**config.mk**
```make
export PLATFORM = ihp-sg13g2
export DESIGN_NAME = fb_port_arbiter
export DESIGN_NICKNAME = d
export VERILOG_FILES = /design/src/rtl/fb_pkg.sv /design/src/rtl/fb_wr_fifo.sv /design/src/rtl/fb_port_arbiter.sv
export SDC_FILE = /design/constraint.sdc
export NUM_CORES = 1
export LEC_CHECK = 0
export BUFFER_PORTS_ARGS = -buffer_cell sg13g2_buf_1
export CORE_ASPECT_RATIO = 2
export CORE_MARGIN = 25
export CORE_UTILIZATION = 50
export DETAILED_ROUTE_END_ITERATION = 10
export PLACE_DENSITY = 0.67
export SLEW_MARGIN = 10
export SYNTH_ARGS = -nofsm -noshare
export SYNTH_HDL_FRONTEND = slang
export SYNTH_SLANG_ARGS = --single-unit
```
**constraint.sdc**
```tcl
create_clock -name i_clk -period 4.76 [get_ports i_clk]
set_clock_uncertainty 0.2 [all_clocks]
set_input_delay 0.238 -clock i_clk [delete_from_list [all_inputs] [get_ports i_clk]]
set_output_delay 0.238 -clock i_clk [all_outputs]
set_load 0.01 [all_outputs]
```
**src/rtl/fb_pkg.sv**
```systemverilog
// fb_pkg: shared types and defaults for the frame-buffer port arbiter.
//   FB_ADDR_W / FB_DATA_W : default word address and pixel widths (320x240, RGB444)
//   grant_t               : per-cycle owner of the single RAM port
//   pixel_t               : one RGB444 pixel
package fb_pkg;

   localparam int FB_ADDR_W = 17;
   localparam int FB_DATA_W = 12;

   typedef enum logic [1:0] {
      GNT_NONE = 2'd0,
      GNT_RD   = 2'd1,
      GNT_WR   = 2'd2
   } grant_t;

   typedef logic [FB_DATA_W-1:0] pixel_t;

endpackage

```
**src/rtl/fb_wr_fifo.sv**
```systemverilog
// fb_wr_fifo: synchronous FIFO buffering camera writes as {addr, data} words.
//   i_clk, i_rst     : clock, synchronous active-high reset (empties the FIFO)
//   i_push, i_din    : push request and entry; ignored while full
//   i_pop, o_dout    : pop request and current head entry; ignored while empty
//   o_full, o_empty  : occupancy flags
//   o_count          : number of stored entries (0..DEPTH)
module fb_wr_fifo #(
   parameter int W     = 29,
   parameter int DEPTH = 16
) (
   input  logic                   i_clk,
   input  logic                   i_rst,
   input  logic                   i_push,
   input  logic [W-1:0]           i_din,
   input  logic                   i_pop,
   output logic [W-1:0]           o_dout,
   output logic                   o_full,
   output logic                   o_empty,
   output logic [$clog2(DEPTH):0] o_count
);

   localparam int PW = $clog2(DEPTH);

   logic [W-1:0]  mem [DEPTH];
   logic [PW-1:0] wr_ptr;
   logic [PW-1:0] rd_ptr;
   logic          push_ok;
   logic          pop_ok;

   assign o_full  = (o_count == (PW+1)'(DEPTH));
   assign o_empty = (o_count == '0);
   // Full is judged on the start-of-cycle count, so a pop cannot make room
   // for a push in the same cycle.
   assign push_ok = i_push && !o_full;
   assign pop_ok  = i_pop && !o_empty;
   assign o_dout  = mem[rd_ptr];

   always_ff @(posedge i_clk) begin
      if (i_rst) begin
         wr_ptr  <= '0;
         rd_ptr  <= '0;
         o_count <= '0;
      end else begin
         if (push_ok) wr_ptr <= wr_ptr + PW'(1);
         if (pop_ok)  rd_ptr <= rd_ptr + PW'(1);
         if (push_ok && !pop_ok)
            o_count <= o_count + (PW+1)'(1);
         else if (pop_ok && !push_ok)
            o_count <= o_count - (PW+1)'(1);
      end
   end

   // Storage needs no reset; the pointers define what is valid.
   always_ff @(posedge i_clk) begin
      if (push_ok) mem[wr_ptr] <= i_din;
   end

endmodule

```
**src/rtl/fb_port_arbiter.sv**
```systemverilog
// fb_port_arbiter: shares one single-port frame-buffer RAM between display
// reads (always win) and camera writes (buffered, drained into idle cycles).
//   i_clk, i_rst                   : clock, synchronous active-high reset
//   i_rd_req, i_rd_addr            : display read, one pixel per cycle
//   o_rd_valid, o_rd_data          : read return, RAM_LAT+2 cycles after request
//   i_wr_valid, i_wr_addr, i_wr_data : camera pixel (never stalled)
//   o_wr_ready                     : FIFO not full, advisory
//   o_mem_en/we/addr/wdata         : registered RAM command
//   i_mem_rdata                    : RAM read data, RAM_LAT after command
//   i_clr_stat                     : clears overflow statistics
//   o_overflow, o_drop_cnt         : sticky drop flag, saturating drop count
module fb_port_arbiter
   import fb_pkg::*;
#(
   parameter int ADDR_W     = FB_ADDR_W,
   parameter int DATA_W     = FB_DATA_W,
   parameter int FIFO_DEPTH = 16,
   parameter int RAM_LAT    = 1
) (
   input  logic              i_clk,
   input  logic              i_rst,
   input  logic              i_rd_req,
   input  logic [ADDR_W-1:0] i_rd_addr,
   output logic              o_rd_valid,
   output logic [DATA_W-1:0] o_rd_data,
   input  logic              i_wr_valid,
   input  logic [ADDR_W-1:0] i_wr_addr,
   input  logic [DATA_W-1:0] i_wr_data,
   output logic              o_wr_ready,
   output logic              o_mem_en,
   output logic              o_mem_we,
   output logic [ADDR_W-1:0] o_mem_addr,
   output logic [DATA_W-1:0] o_mem_wdata,
   input  logic [DATA_W-1:0] i_mem_rdata,
   input  logic              i_clr_stat,
   output logic              o_overflow,
   output logic [15:0]       o_drop_cnt
);

   // vld_pipe[0] lines up with the RAM command, vld_pipe[RAM_LAT] with
   // i_mem_rdata, vld_pipe[STAGES] with o_rd_valid.
   localparam int STAGES = RAM_LAT + 1;
   localparam int EW     = ADDR_W + DATA_W;
   localparam int CW     = $clog2(FIFO_DEPTH) + 1;

   grant_t            grant;
   logic              fifo_full;
   logic              fifo_empty;
   logic [CW-1:0]     fifo_count;
   logic [EW-1:0]     fifo_head;
   logic [ADDR_W-1:0] head_addr;
   logic [DATA_W-1:0] head_data;
   logic              drop;
   logic [STAGES:0]   vld_pipe;

   assign {head_addr, head_data} = fifo_head;

   always_comb begin
      grant = GNT_NONE;
      if (i_rd_req)         grant = GNT_RD;
      else if (!fifo_empty) grant = GNT_WR;
   end

   fb_wr_fifo #(
      .W     (EW),
      .DEPTH (FIFO_DEPTH)
   ) u_wr_fifo (
      .i_clk   (i_clk),
      .i_rst   (i_rst),
      .i_push  (i_wr_valid),
      .i_din   ({i_wr_addr, i_wr_data}),
      .i_pop   (grant == GNT_WR),
      .o_dout  (fifo_head),
      .o_full  (fifo_full),
      .o_empty (fifo_empty),
      .o_count (fifo_count)
   );

   assign drop       = i_wr_valid && fifo_full;
   assign o_wr_ready = !i_rst && (fifo_count != CW'(FIFO_DEPTH));

   // Command register; address and write data hold when idle.
   always_ff @(posedge i_clk) begin
      if (i_rst) begin
         o_mem_en    <= 1'b0;
         o_mem_we    <= 1'b0;
         o_mem_addr  <= '0;
         o_mem_wdata <= '0;
      end else begin
         case (grant)
            GNT_RD: begin
               o_mem_en   <= 1'b1;
               o_mem_we   <= 1'b0;
               o_mem_addr <= i_rd_addr;
            end
            GNT_WR: begin
               o_mem_en    <= 1'b1;
               o_mem_we    <= 1'b1;
               o_mem_addr  <= head_addr;
               o_mem_wdata <= head_data;
            end
            default: begin
               o_mem_en <= 1'b0;
               o_mem_we <= 1'b0;
            end
         endcase
      end
   end

   always_ff @(posedge i_clk) begin
      if (i_rst) begin
         vld_pipe  <= '0;
         o_rd_data <= '0;
      end else begin
         vld_pipe <= {vld_pipe[STAGES-1:0], grant == GNT_RD};
         if (vld_pipe[RAM_LAT]) o_rd_data <= i_mem_rdata;
      end
   end

   assign o_rd_valid = vld_pipe[STAGES];

   // A drop in the same cycle as a clear counts as the first event after it.
   always_ff @(posedge i_clk) begin
      if (i_rst) begin
         o_overflow <= 1'b0;
         o_drop_cnt <= '0;
      end else if (drop) begin
         o_overflow <= 1'b1;
         if (i_clr_stat)
            o_drop_cnt <= 16'd1;
         else if (o_drop_cnt != 16'hFFFF)
            o_drop_cnt <= o_drop_cnt + 16'd1;
      end else if (i_clr_stat) begin
         o_overflow <= 1'b0;
         o_drop_cnt <= '0;
      end
   end

endmodule

```
**ihp-sg13g2_excerpts/config.mk**
```make
# Excerpt of ihp-sg13g2/config.mk
# A value set with ?= is a default, which the design's own settings replace.
export DONT_USE_CELLS += \
sg13g2_lgcp_1 \
sg13g2_sighold \
sg13g2_slgcp_1 \
sg13g2_dfrbp_2
export IO_PLACER_V ?= Metal2
export IO_PLACER_H ?= Metal3
export CORE_MARGIN ?= 17.5
export PLACE_DENSITY ?= 0.65
export MIN_ROUTING_LAYER    ?= Metal2
export MAX_ROUTING_LAYER    ?= Metal5
```
**ihp-sg13g2_excerpts/tech.lef**
```lef
# Excerpt of ihp-sg13g2/lef/sg13g2_tech.lef
LAYER Metal1
  TYPE ROUTING ;
  DIRECTION HORIZONTAL ;
  PITCH 0.42 ;
  WIDTH 0.16 ;
END Metal1
LAYER Metal2
  TYPE ROUTING ;
  DIRECTION VERTICAL ;
  PITCH 0.48 ;
  WIDTH 0.20 ;
END Metal2
LAYER Metal3
  TYPE ROUTING ;
  DIRECTION HORIZONTAL ;
  PITCH 0.42 ;
  WIDTH 0.20 ;
END Metal3
LAYER Metal4
  TYPE ROUTING ;
  DIRECTION VERTICAL ;
  PITCH 0.48 ;
  WIDTH 0.20 ;
END Metal4
LAYER Metal5
  TYPE ROUTING ;
  DIRECTION HORIZONTAL ;
  PITCH 0.42 ;
  WIDTH 0.20 ;
END Metal5
# Excerpt of ihp-sg13g2/lef/sg13g2_stdcell.lef
SITE CoreSite
  CLASS CORE ;
  SIZE 0.48 BY 3.78 ;
END CoreSite
```
**ihp-sg13g2_excerpts/setRC.tcl**
```tcl
# Excerpt of ihp-sg13g2/setRC.tcl
# Resistance in kohm and capacitance in pF, per um of wire. Final timing uses extracted values instead.
set_layer_rc -layer Metal2 -resistance 2.53519E-03 -capacitance 1.69121E-04
set_layer_rc -layer Metal3 -resistance 1.54329E-03 -capacitance 1.82832E-04
set_layer_rc -layer Metal4 -resistance 6.31424E-04 -capacitance 1.66454E-04
set_layer_rc -layer Metal5 -resistance 6.84051E-04 -capacitance 8.57431E-05
set_wire_rc -signal -resistance 2.07259E-03 -capacitance 1.73072E-04
set_wire_rc -clock -resistance 2.48603E-03 -capacitance 1.44812E-04
```
**ihp-sg13g2_excerpts/cells.lib**
```liberty
/* Parts of the Liberty data used for synthesis and timing (excerpt, values as in the source). It
   holds, for a selection of cell families, the type with the most instances after synthesis of run
   1. It also covers part of the worst setup path after layout of run 1. Some of that path's arcs
   have their delay table, in full. Where several tables fit an arc's edges, the slowest sets its
   delay; tables that set no delay on this path are left out. Everything else is left out. */
/* ihp-sg13g2/lib/sg13g2_stdcell_typ_1p20V_25C.lib */
library (sg13g2_stdcell_typ_1p20V_25C) {
  delay_model : table_lookup;
  capacitive_load_unit (1,pf);
  leakage_power_unit : "1pW";
  time_unit : "1ns";
  voltage_unit : "1V";
  nom_temperature : 25;
  nom_voltage : 1.2;
  operating_conditions (sg13g2_stdcell_typ_1p20V_25C) {
    process : 1;
    temperature : 25;
    voltage : 1.2;
  }
  lu_table_template (TIMING_DELAY_7x7ds1) {
    variable_1 : input_net_transition;
    variable_2 : total_output_net_capacitance;
  }
  cell (sg13g2_buf_1) {
    area : 7.2576;
    cell_leakage_power : 110.317;
    pin (X) {
      direction : "output";
      function : "A";
      max_capacitance : 0.3;
      timing () {
        related_pin : "A";
        timing_sense : positive_unate;
        timing_type : combinational;
        cell_fall (TIMING_DELAY_7x7ds1) {
          index_1 ("0.0186, 0.0966, 0.174, 0.3294, 0.6408, 1.263, 2.5074");
          index_2 ("0.001, 0.0234, 0.039, 0.0648, 0.108, 0.18, 0.3");
          values ( \
            "0.0526983, 0.107891, 0.142774, 0.200168, 0.296146, 0.455843, 0.722237", \
            "0.0854813, 0.142136, 0.177085, 0.234525, 0.330515, 0.491617, 0.756459", \
            "0.105421, 0.163464, 0.198522, 0.256115, 0.352066, 0.511884, 0.778005", \
            "0.132725, 0.194589, 0.229552, 0.287209, 0.383192, 0.54323, 0.809102", \
            "0.16867, 0.237272, 0.27227, 0.32979, 0.425438, 0.585066, 0.851331", \
            "0.212305, 0.292907, 0.329177, 0.387075, 0.482603, 0.641712, 0.908017", \
            "0.262584, 0.362418, 0.402889, 0.463657, 0.559591, 0.719389, 0.985341" \
          );
        }
      }
    }
    pin (A) {
      direction : "input";
      capacitance : 0.00226339;
    }
  }
  cell (sg13g2_dfrbpq_1) {
    area : 48.9888;
    cell_leakage_power : 510.516;
    pin (Q) {
      direction : "output";
      function : "IQ";
      max_capacitance : 0.3;
    }
    pin (CLK) {
      direction : "input";
      capacitance : 0.00276968;
    }
    pin (D) {
      direction : "input";
      capacitance : 0.00141962;
    }
    pin (RESET_B) {
      direction : "input";
      capacitance : 0.00508666;
    }
    ff (IQ,IQN) {
      clear : "RESET_B'";
      clocked_on : "CLK";
      next_state : "D";
    }
  }
  cell (sg13g2_mux2_1) {
    area : 18.144;
    cell_leakage_power : 246.339;
    pin (X) {
      direction : "output";
      function : "(!S*A0)+(S*A1)";
      max_capacitance : 0.3;
      timing () {
        related_pin : "S";
        timing_sense : negative_unate;
        timing_type : combinational;
        when : "(A0 * !A1)";
        cell_rise (TIMING_DELAY_7x7ds1) {
          index_1 ("0.0186, 0.0966, 0.174, 0.3294, 0.6408, 1.263, 2.5074");
          index_2 ("0.001, 0.0234, 0.039, 0.0648, 0.108, 0.18, 0.3");
          values ( \
            "0.115562, 0.184804, 0.228487, 0.300162, 0.420002, 0.619189, 0.950864", \
            "0.148863, 0.218209, 0.261906, 0.333675, 0.453421, 0.652689, 0.984593", \
            "0.169573, 0.238893, 0.282511, 0.354227, 0.473924, 0.673092, 1.00505", \
            "0.198968, 0.268352, 0.312032, 0.383808, 0.503451, 0.702602, 1.03451", \
            "0.239616, 0.309238, 0.352924, 0.424786, 0.544443, 0.743686, 1.07545", \
            "0.291374, 0.361519, 0.405289, 0.477068, 0.596893, 0.796155, 1.12786", \
            "0.354329, 0.426147, 0.46997, 0.541779, 0.661602, 0.861093, 1.19323" \
          );
        }
      }
    }
    pin (A0) {
      direction : "input";
      capacitance : 0.00278055;
    }
    pin (A1) {
      direction : "input";
      capacitance : 0.00288461;
    }
    pin (S) {
      direction : "input";
      capacitance : 0.00505031;
    }
  }
}
```
After elaboration in Yosys (flattened, before gate mapping)
Memory sizes are Yosys's and may differ from the RTL's. A register that Yosys moved wholly into a read port is not among the register bits.
Cells that the tools add are included.
{ "op_classes": {"addsub": 5, "n_eq_ne": 5, "n_mux": 17, "n_reduce_logical": 18} }
{ "op_table": {"columns": ["op", "n"], "rows": [
  ["16-bit two-way mux", 4],
  ["17-bit one-hot mux with 2 select lines", 1],
  ["16-bit by 1-bit adder with 16-bit output, second input constant", 1],
  ["16-bit != test, second input constant", 1],
  ["5-bit two-way mux", 2],
  ["4-bit by 1-bit adder with 4-bit output, second input constant", 2],
  ["4-bit two-way mux", 2],
  ["2-bit nonzero test", 4],
  ["1-bit logical AND", 6],
  ["1-bit two-way mux", 6],
  ["5-bit by 1-bit adder with 5-bit output, second input constant", 1],
  ["5-bit == test, second input constant", 1],
  ["1-bit logical NOT", 5],
  ["5-bit logical NOT", 1],
  ["5-bit != test, second input constant", 1],
  ["5-bit by 1-bit subtractor with 5-bit output, second input constant", 1],
  ["2-bit two-way mux", 2],
  ["2-bit by 1-bit == test with 1-bit output, second input constant", 1],
  ["2-bit == test, second input constant", 1],
  ["2-bit AND reduction", 1],
  ["2-bit OR reduction", 1]
]} }
{ "word_totals": {"register_bits": 76, "ramBits": 464, "inputBits": 63, "output_inout_bits": 62, "mem_count": 1} }
{ "mem_list": {"columns": ["memory", "depth", "width", "rd", "rd_clocked_by_memory_dff", "write_ports", "line", "text"], "rows": [
  ["u_wr_fifo.mem", 16, 29, 1, 1, 1, "fb_wr_fifo.sv:24", "logic [W-1:0] mem [DEPTH];"]
]} }

Longest topological paths before layout
Gate-level depths: netlist of run 1.
{ "logic_depth": {"depth_word": 8, "mapped_depth": 10} }

Cells and area by module
From an unflattened synthesis of run 1, not the netlist that was laid out.
{ "unflattened": {"cells_unflattened": 1743, "hier_area_um2": 46765.7} }
{ "by_module_without_submodules": {"columns": ["mod", "instances", "cells_each", "area_per_inst_um2"], "rows": [
  ["fb_wr_fifo", 1, 1432, 41335.2],
  ["fb_port_arbiter", 1, 311, 5430.5]
]} }

Worst setup path before layout of run 1
OpenSTA, ideal clock, no wires.
{ "synth_timing": {"path_type": "in2reg", "from": "input i_wr_valid", "to": "memory u_wr_fifo.mem[13][18]", "t_arrival_ps": 1269, "required_time_ps": 4438, "setup_slack_ps": 3169, "cell_stages": 10, "path_cell_list": "buf_2 inv_2 a21o_2 buf_8 nor3_2 and3_1 buf_4 buf_16 buf_16 mux2_1"} }
{ "synth_between": {"elab_chain_cells": 3} }
{ "synth_lines": {"columns": ["element", "line", "text"], "rows": [
  ["start: declaration", "fb_port_arbiter.sv:26", "input logic i_wr_valid,"],
  ["1-bit logical AND", "fb_wr_fifo.sv:34", "assign push_ok = i_push && !o_full;"],
  ["1-bit two-way mux", "fb_wr_fifo.sv:55", "if (push_ok) mem[wr_ptr] <= i_din;"],
  ["1-bit two-way mux (not written as such)", "fb_wr_fifo.sv:55", null],
  ["end: declaration", "fb_wr_fifo.sv:24", null]
]} }
No other way between the ends.

Final worst setup path of run 1
{ "layout_timing": {"from": "register u_wr_fifo.o_count[1]", "to": "memory u_wr_fifo.mem[9][3]"} }
{ "layout_between": {"elab_chain_cells": 5} }
{ "layout_lines": {"columns": ["element", "line", "text"], "rows": [
  ["start: declaration", "fb_wr_fifo.sv:19", "output logic [$clog2(DEPTH):0] o_count"],
  ["start signal: assignment", "fb_wr_fifo.sv:47", "o_count <= o_count + (PW+1)'(1);"],
  ["start signal: assignment", "fb_wr_fifo.sv:49", "o_count <= o_count - (PW+1)'(1);"],
  ["5-bit == test", "fb_wr_fifo.sv:30", "assign o_full = (o_count == (PW+1)'(DEPTH));"],
  ["1-bit logical NOT", "fb_wr_fifo.sv:34", null],
  ["1-bit logical AND", "fb_wr_fifo.sv:34", null],
  ["1-bit two-way mux", "fb_wr_fifo.sv:55", null],
  ["1-bit two-way mux (not written as such)", "fb_wr_fifo.sv:55", null]
]} }
No other way between the ends.

Use of the excerpt's cells after synthesis of run 1
{ "synth_cells_by_type": {"columns": ["cell", "n", "total_area_um2"], "rows": [
  ["dfrbpq_1", 544, 26649.9],
  ["mux2_1", 525, 9525.6],
  ["buf_1", 113, 820.1],
  ["types not in the excerpt (38)", 503, 8897.9],
  ["total", 1685, 45893.5]
]} }

Cell delays on the worst setup path of the routed design of run 1
Extracted parasitics: loads include the wires, and delays are computed at the effective capacitance, not at the whole load.
{ "layout_path_start": {"path_type": "reg2reg", "launch_clk_at_ns": 0.3287} }
{ "layout_path_arcs": {"columns": ["cell", "pins", "edge_in_out", "wire_delay_in_ns", "in_slew_ns", "load_pF", "arc_delay_ns", "t_out_ns"], "rows": [
  ["dfrbpq_1", "CLK -> Q", "rise -> rise", 0.0000, 0.0238, 0.0389, 0.2667, 0.5954],
  ["nor4_2", "B -> Y", "rise -> fall", 0.0010, 0.1629, 0.0253, 0.1220, 0.7183],
  ["a21o_2", "A2 -> X", "fall -> fall", 0.0002, 0.0808, 0.0270, 0.1948, 0.9132],
  ["nor3_2", "C -> Y", "fall -> rise", 0.0009, 0.0664, 0.0253, 0.1722, 1.0863],
  ["nand3_1", "C -> Y", "rise -> fall", 0.0002, 0.1895, 0.0754, 0.5666, 1.6531],
  ["buf_1", "A -> X", "fall -> fall", 0.0005, 0.6262, 0.0370, 0.2652, 1.9188],
  ["buf_1", "A -> X", "fall -> fall", 0.0011, 0.1250, 0.0880, 0.2927, 2.2126],
  ["mux2_1", "S -> X", "fall -> rise", 0.0018, 0.2748, 0.0075, 0.2086, 2.4230]
]} }
{ "layout_capture": {"t_arrival_ns": 2.4231, "required_time_ns": 4.7656, "setup_slack_ns": 2.3424} }

==> reports/results.ini, run 1 <==
[critical_path]
slowest_delay_ns=0.57
r2r-end=u_wr_fifo.mem[9][3]$_DFFE_PP_
crit_path_start_kind=register
cp-end-kind=register
r2r-start=u_wr_fifo.o_count[1]$_SDFFE_PP0P_
path_class=reg -> reg
cp.required_ns=4.77
rrSetupSlack_ns=2.34
cp_common_cell=buf_1
worstPathCellList=nor4_2 -> a21o_2 -> nor3_2 -> nand3_1 -> buf_1 -> buf_1 -> mux2_1
rr_worst_depth=7
crit_slowest_cell=nand3_1
critPathMaxFanout=8
arrival_ns=2.42

[floorplanning]
core.rowCount=112
ios=125
fp.dieW_microns=264
start_util_pct=50.8
taps=0
die_y_microns=478
core_sq_um=90400
dieArea_sq_um=126000

[clock_network]
cts_setup_buffers=0
cts_sinks=544
cts_tree=done
clk_transition_reported_paths_ns=0.02
htreeDepth=4
cts_buffers=85
clk_path_buf_depth=3
clock_latency_ns=0.33
clock-root-buffer=buf_16
hold_buffers=55
post_cts_resized=0

[worst_hold_path]
min_path_cells=1
hp-start=vld_pipe[0]$_SDFF_PP0_
hold-path-endpoint=vld_pipe[1]$_SDFF_PP0_
hold_class=reg -> reg

[synthesis]
ys_ff_latch=544
synth_top_area_cell=dfrbpq_1
syn_inst=1685
synth_commonest_cells=544 x dfrbpq_1, 525 x mux2_1, 116 x mux4_1
ys.flop_type=dfrbpq_1
synth_most_common_cell=dfrbpq_1
synth-simple-area-share_pct=3.46
synth.avg_cell_area_sq_um=27.2
seq_area_frac_synth_pct=58.1
synth_xor_area_share_pct=0.538
synth_area_sq_um=45900
yosysUniqueCellTypes=41
yosys-top-cells-area=dfrbpq_1 58%, mux2_1 21%, mux4_1 9.6%
synthDominantCellAreaShare_pct=58.1
synth_compound_area_share_pct=2.17
muxShareOfSynthArea_pct=30.4
yosysWarnings=1
synth_comb_area_leader=multiplexers

[layout]
drive_gt1_share_pct=4.68
multi_input_area_sq_um=16800
seqCellArea_sq_um=26600
nFillCells=4208
antennaDiodeCount=0
final_util_pct=60.9
syn_to_final_growth_pct=19.9
nNetsFinal=2552

[global_routing]
first_global_vias=16225
grt_max_degree=17
antenna_found_initial=0
overflow=0
grt_pass1_wl_microns=128000
grt_use_total_pct=8.88

[status]
status=complete, but fails checks
failed_checks=max-fanout violations

[power_and_ir_drop]
power_frac_seq_pct=54.7
power.static_leakage_uw=2.61
swShare_pct=17.2
powerDensity_nw_per_um2=235
p_switching_uw=2220
p_int_uw=10700
peakVddDrop_mv=3.55
power_uw=12900
clkPwrFrac_pct=33.8
combinationalPowerShare_pct=11.5

[timing]
tightest_slew_ns=0.712
rsz0062_at_grt=false
timing.final.crit_share_pct=50.8
setup_tns_ns=0
hold_violations=0
slew_violations=0
fmax_ghz=0.414
slew_headroom_pct=71.6
worst_slack_ns=2.34
finalSetupViolCount=0
fin_crit_ns=2.42
drv_fanout=1
holdWs_ns=0.0558

[place]
dpl.hpwl_microns=63500
dp_slack_ns=2.26
gp_congestion=0.528
io_buffers=124

[routing]
routed_wl_microns=85400
drtPass1Iterations=4
routedWlPerCell_microns=34.2
vias_per_cell=5.98
ant_nets=0
drc=0
first_iter_violations=757
vias=14951

[flow_run]
cap_violations=0

-- layout make-up --
| type | count | share of cell area [%] |
|---|---|---|
| Clock buffer | 97 | 7.99 |
| Inverter | 10 | 0.102 |
| Timing Repair Buffer | 373 | 5.83 |
| Tie cell | 544 | 7.17 |
| Sequential cell | 544 | 48.4 |
| Multi-Input combinational cell | 931 | 30.5 |
-- power groups by stage --
stage / logic [uW] / registers, uW / clock network (uW)
6_report: 1490 / 7060 / 4370
3_3_place_gp: 1450 / 7100 / 0
3_5_place_dp: 1460 / 7120 / 0
2_1_floorplan: 1200 / 7030 / 0
5_1_grt: 1610 / 7100 / 4560
4_1_cts: 1500 / 7070 / 4400
-- placed cells by master (no fill, tap or decap), drive strengths merged --
cell         instances
or3                  2
nand2b              14
a22oi               47
nor2                34
tiehi              544
and3                 5
mux4               116
xnor2                8
nor4                 4
or4                  1
dfrbpq             544
nand4                9
a21o                 2
or2                  1
and2                13
mux2               525
dlygate4sd3         55
inv                 10
and4                 4
nand3b               2
a21oi               27
nor2b               10
nand2               54
o21ai               20
nand3               11
buf                415
xor2                 9
nor3                11
a221oi               2
-- worst max-delay path, delay by kind of cell (launching register included) --
family | cells | cell delay, ns
flip-flops | 1 | 0.27
AND/OR/NAND/NOR | 3 | 0.86
multiplexers | 1 | 0.21
AO/OA/AOI/OAI | 1 | 0.19
buffers and inverters | 2 | 0.56
-- layer usage --
metal	wire (microns)	global-route usage (%)	vias to the layer above
Metal1	-	-	7756
Metal2	50200	23.9	7043
Metal3	33800	12.6	152
Metal4	1350	0.105	0
Metal5	0	0	-
-- cell families (layout without fill, tap and decap cells) --
kind of cell | count (synthesis) | in the layout
mux | 641 | 641
flops | 544 | 544
buf+inv | 209 | 480
simple gates | 175 | 175
compound gates | 98 | 98
xor+xnor | 17 | 17
other cells | 1 | 544
-- per-stage QoR --
step                      area, sq um  instances
after floorplan                 49800       2228
after global routing            55000       2499
after global placement          49700       2347
after CTS                       55000       2499
after detailed placement        49700       2347
final                           55000       2499
-- worst max path at each step --
stage                                      start                               to  slack [ns]
2_1_floorplan                         i_wr_valid  u_wr_fifo.mem[13][18]$_DFFE_PP_        3.17
3_3_place_gp                          i_wr_valid   u_wr_fifo.mem[9][24]$_DFFE_PP_        2.24
3_5_place_dp                          i_wr_valid   u_wr_fifo.mem[9][24]$_DFFE_PP_        2.26
4_1_cts        u_wr_fifo.o_count[1]$_SDFFE_PP0P_   u_wr_fifo.mem[9][24]$_DFFE_PP_        2.31
5_1_grt        u_wr_fifo.o_count[1]$_SDFFE_PP0P_   u_wr_fifo.mem[9][19]$_DFFE_PP_        2.17
6_report       u_wr_fifo.o_count[1]$_SDFFE_PP0P_    u_wr_fifo.mem[9][3]$_DFFE_PP_        2.34
-- registers in the layout, indices dropped and copies added, names as in the netlist, named ones only --
register / flops
vld_pipe: 3
o_mem_addr: 17
u_wr_fifo.mem: 464
o_rd_data: 12
o_mem_en: 1
o_overflow: 1
o_drop_cnt: 16
u_wr_fifo.wr_ptr: 4
u_wr_fifo.rd_ptr: 4
o_mem_we: 1
o_mem_wdata: 12
u_wr_fifo.o_count: 5
(Power assumes the default switching activity.)
==> inputs of run 2 (changes only) <==
ABC_AREA = 1   (was unset)
PLACE_DENSITY = 0.69   (was 0.67)
clock period = 2 ns   (was 4.76 ns; I/O delays follow)
==> run 2 against run 1 <==
Net effect:
- the flow still finishes with violations (max-fanout violations)
- via count up 58%
- die area rose by 1.4%
- clock-buffer cell count stayed put
- setup slack got worse by 2.2 ns
- register-to-register slack lost 2.2 ns
- largest power group unchanged
==> reports/results.ini, run 2 <==
[status]
status=complete, but fails checks
failed_checks=max-fanout violations

[synthesis]
synth_area_sq_um=46700  ; +1.7%
syn_inst=2970  ; +76%
synth_commonest_cells=728 x o21ai_1, 544 x dfrbpq_1, 521 x nand2_1
synth_top_area_cell=dfrbpq_1
seq_area_frac_synth_pct=57.1  ; -0.95 points
synth_most_common_cell=o21ai_1
ys.flop_type=dfrbpq_1
synth.avg_cell_area_sq_um=15.7  ; -42%
yosysUniqueCellTypes=33  ; -20%
yosysWarnings=1  ; unchanged
synthDominantCellAreaShare_pct=57.1  ; -0.95 points
yosys-top-cells-area=dfrbpq_1 57%, o21ai_1 14%, nand2_1 8.1%
ys_ff_latch=544  ; unchanged

[place]
gp_congestion=0.501  ; -5.1%
dp_slack_ns=0.101  ; -2.16 ns
dpl.hpwl_microns=81900  ; +29%
io_buffers=124  ; unchanged
place_area_sq_um=52800  ; +6.2%
placed_cells=3784  ; +61%

[power_and_ir_drop]
clkPwrFrac_pct=32.3  ; -1.5 points
powerDensity_nw_per_um2=555  ; +140%
power_frac_seq_pct=54.2  ; -0.5 points
power.static_leakage_uw=2.44  ; -6.5%
p_switching_uw=6750  ; +200%
p_int_uw=25600  ; +140%
combinationalPowerShare_pct=13.5  ; +2.0 points
peakVddDrop_mv=10.8  ; +200%
swShare_pct=20.9  ; +3.7 points

[floorplanning]
die_y_microns=482  ; +0.74%
taps=0  ; unchanged
ios=125  ; unchanged
dieArea_sq_um=128000  ; +1.4%
fp.dieW_microns=266  ; +0.67%
core_sq_um=92100  ; +1.8%
start_util_pct=50.7  ; -0.066 points
core.rowCount=113  ; +0.89%

[routing]
routed_wl_microns=108000  ; +26%
routedWlPerCell_microns=27.4  ; -20%
ant_nets=0  ; unchanged
drc=0  ; unchanged
first_iter_violations=1782  ; +140%
vias_per_cell=5.99  ; about the same
drtPass1Iterations=5  ; +1
vias=23601  ; +58%

[global_routing]
first_global_vias=22212  ; +37%
antenna_found_initial=0  ; unchanged
grt_max_degree=17  ; unchanged
overflow=0  ; unchanged
grt_pass1_wl_microns=162000  ; +27%
grt_use_total_pct=11.0  ; +2.1 points

[critical_path]
cp.required_ns=1.99  ; -2.78 ns
r2r-end=u_wr_fifo.mem[2][13]$_DFFE_PP_
cp-end-kind=register
rrSetupSlack_ns=0.15  ; -2.19 ns
critPathMaxFanout=8  ; unchanged
rr_worst_depth=10  ; +3
path_class=reg -> reg
r2r-start=u_wr_fifo.o_count[0]$_SDFFE_PP0P_
crit_path_start_kind=register
arrival_ns=1.84  ; -0.58 ns

[timing]
fmax_ghz=0.540  ; +31%
rsz0062_at_grt=true
fin_crit_ns=1.85  ; -0.567 ns
timing.final.crit_share_pct=92.5  ; +42 points
finalSetupViolCount=0  ; unchanged
hold_violations=0  ; unchanged
setup_tns_ns=0  ; unchanged
slew_violations=0  ; unchanged
tightest_slew_ns=0.387  ; -0.324 ns
worst_slack_ns=0.149  ; -2.19 ns
drv_fanout=1  ; unchanged
slew_headroom_pct=84.6  ; +13 points

[clock_network]
cts_buffers=85  ; unchanged
clock_latency_ns=0.34  ; about the same
clk_transition_reported_paths_ns=0.03  ; about the same
clock-root-buffer=buf_16
clk_path_buf_depth=3  ; unchanged
htreeDepth=4  ; unchanged
cts_tree=done
cts_sinks=544  ; unchanged

[layout]
antennaDiodeCount=0  ; unchanged
top_regs=u_wr_fifo.mem (464), o_mem_addr (17), o_drop_cnt (16)
drive_gt1_share_pct=5.48  ; +0.80 points
stdcell_count=3943  ; +58%
final_common_cell=o21ai_1
final_cell_mix=728 x o21ai_1, 544 x dfrbpq_1, 544 x tiehi, 519 x nand2_1, 458 x buf_1
regMostFlops=u_wr_fifo.mem
largest_reg_flops=464  ; unchanged
syn_to_final_growth_pct=24.9
nNetsFinal=3996  ; +57%
postLayoutCellArea_sq_um=58300  ; +5.9%

[worst_hold_path]
hold_class=reg -> reg
hold-path-endpoint=vld_pipe[1]$_SDFF_PP0_
hp-start=vld_pipe[0]$_SDFF_PP0_
min_path_cells=1  ; unchanged

[flow_run]
cap_violations=0  ; unchanged

run 2: changes by cell type in the layout (fill, tap and decap cells not counted), sizes merged, moves of 38 or more:
cell	before	now
o21ai	20	728
mux2	525	0
nand2	54	532
inv	10	265
buf	415	637
a21oi	27	242
nand3	11	184
mux4	116	0
nand2b	14	52
run 2: cell families (layout without fill, tap and decap cells):
group                     count (synthesis)  in the layout  share of synthesized area (%)
DFF                                     544            544                           57.1
xor gates and xnor gates                  2              2                         0.0622
buffers and inverters                   534            964                           7.67
AOI/OAI and AO/OA                      1014           1014                           20.1
and+or+nand+nor                         875            875                           15.0
other                                     1            544                         0.0156
run 2: how the worst max path moves through the flow:
stage / depth (start not counted) / start / slack [ns] / to
floorplan: 14 / o_drop_cnt[0]$_SDFFE_PP0P_ / 0.29 / o_drop_cnt[13]$_SDFFE_PP0P_
global placement: 10 / u_wr_fifo.o_count[0]$_SDFFE_PP0P_ / 0.16 / u_wr_fifo.mem[1][4]$_DFFE_PP_
detailed placement: 10 / u_wr_fifo.o_count[0]$_SDFFE_PP0P_ / 0.10 / u_wr_fifo.mem[1][4]$_DFFE_PP_
CTS: 10 / u_wr_fifo.o_count[0]$_SDFFE_PP0P_ / 0.05 / u_wr_fifo.mem[1][4]$_DFFE_PP_
global route: 10 / u_wr_fifo.o_count[0]$_SDFFE_PP0P_ / -0.01 / u_wr_fifo.mem[2][15]$_DFFE_PP_
finish: 10 / u_wr_fifo.o_count[0]$_SDFFE_PP0P_ / 0.15 / u_wr_fifo.mem[2][13]$_DFFE_PP_
run 2: routing by layer:
metal   track usage, %  wire length [microns]  share of wire [%]  up-vias
Metal5               0                    131               0.12        -
Metal4           0.662                   7560                7.0       22
Metal3            14.7                  40800                 38      952
Metal2            30.1                  59500                 55    10934
Metal1               -                      -                  -    11693
run 2: repair_timing:
action,4_1_cts,5_1_grt
hold buffers,62,0
resized for setup,0,8
endpoints found under the hold margin,292,0
endpoints found under the setup margin,0,30
setup buffers,0,0
run 2: cell type report:
cell class / instances / area (sq um)
Clock buffer: 97 / 4400
Fill cell: 4721 / 33800
Inverter: 265 / 1460
Multi-Input combinational cell: 1891 / 16400
Sequential cell: 544 / 26600
Tie cell: 544 / 3950
Timing Repair Buffer: 602 / 5380
run 2: worst max-delay path: stages, from the launching register on:
cell and delay, ns:
dfrbpq_1 0.25, nor2_2 0.07, nand3_1 0.06, nor2_1 0.07, nor2_2 0.11, inv_4 0.07
nor3_2 0.15, nand2_1 0.21, buf_2 0.19, buf_1 0.21, o21ai_1 0.14
run 2: power groups by stage:
stage / sequential (uW) / combinational, uW / clock (uW)
global route: 17600 / 4890 / 10800
global placement: 17600 / 4080 / 0
detailed placement: 17600 / 4200 / 0
floorplan: 17500 / 2730 / 0
CTS: 17500 / 4320 / 10500
finish: 17500 / 4350 / 10400
run 2: through the flow:
stage	hold WS [ns]	utilization, %	power [uW]
after detailed placement	0.0503	57.4	21800
after global routing	0.0591	63.3	33400
after floorplan	-0.000496	-	20200
after CTS	0.0464	63.3	32300
after global placement	0.0518	57.4	21700
final	0.0583	63.3	32300
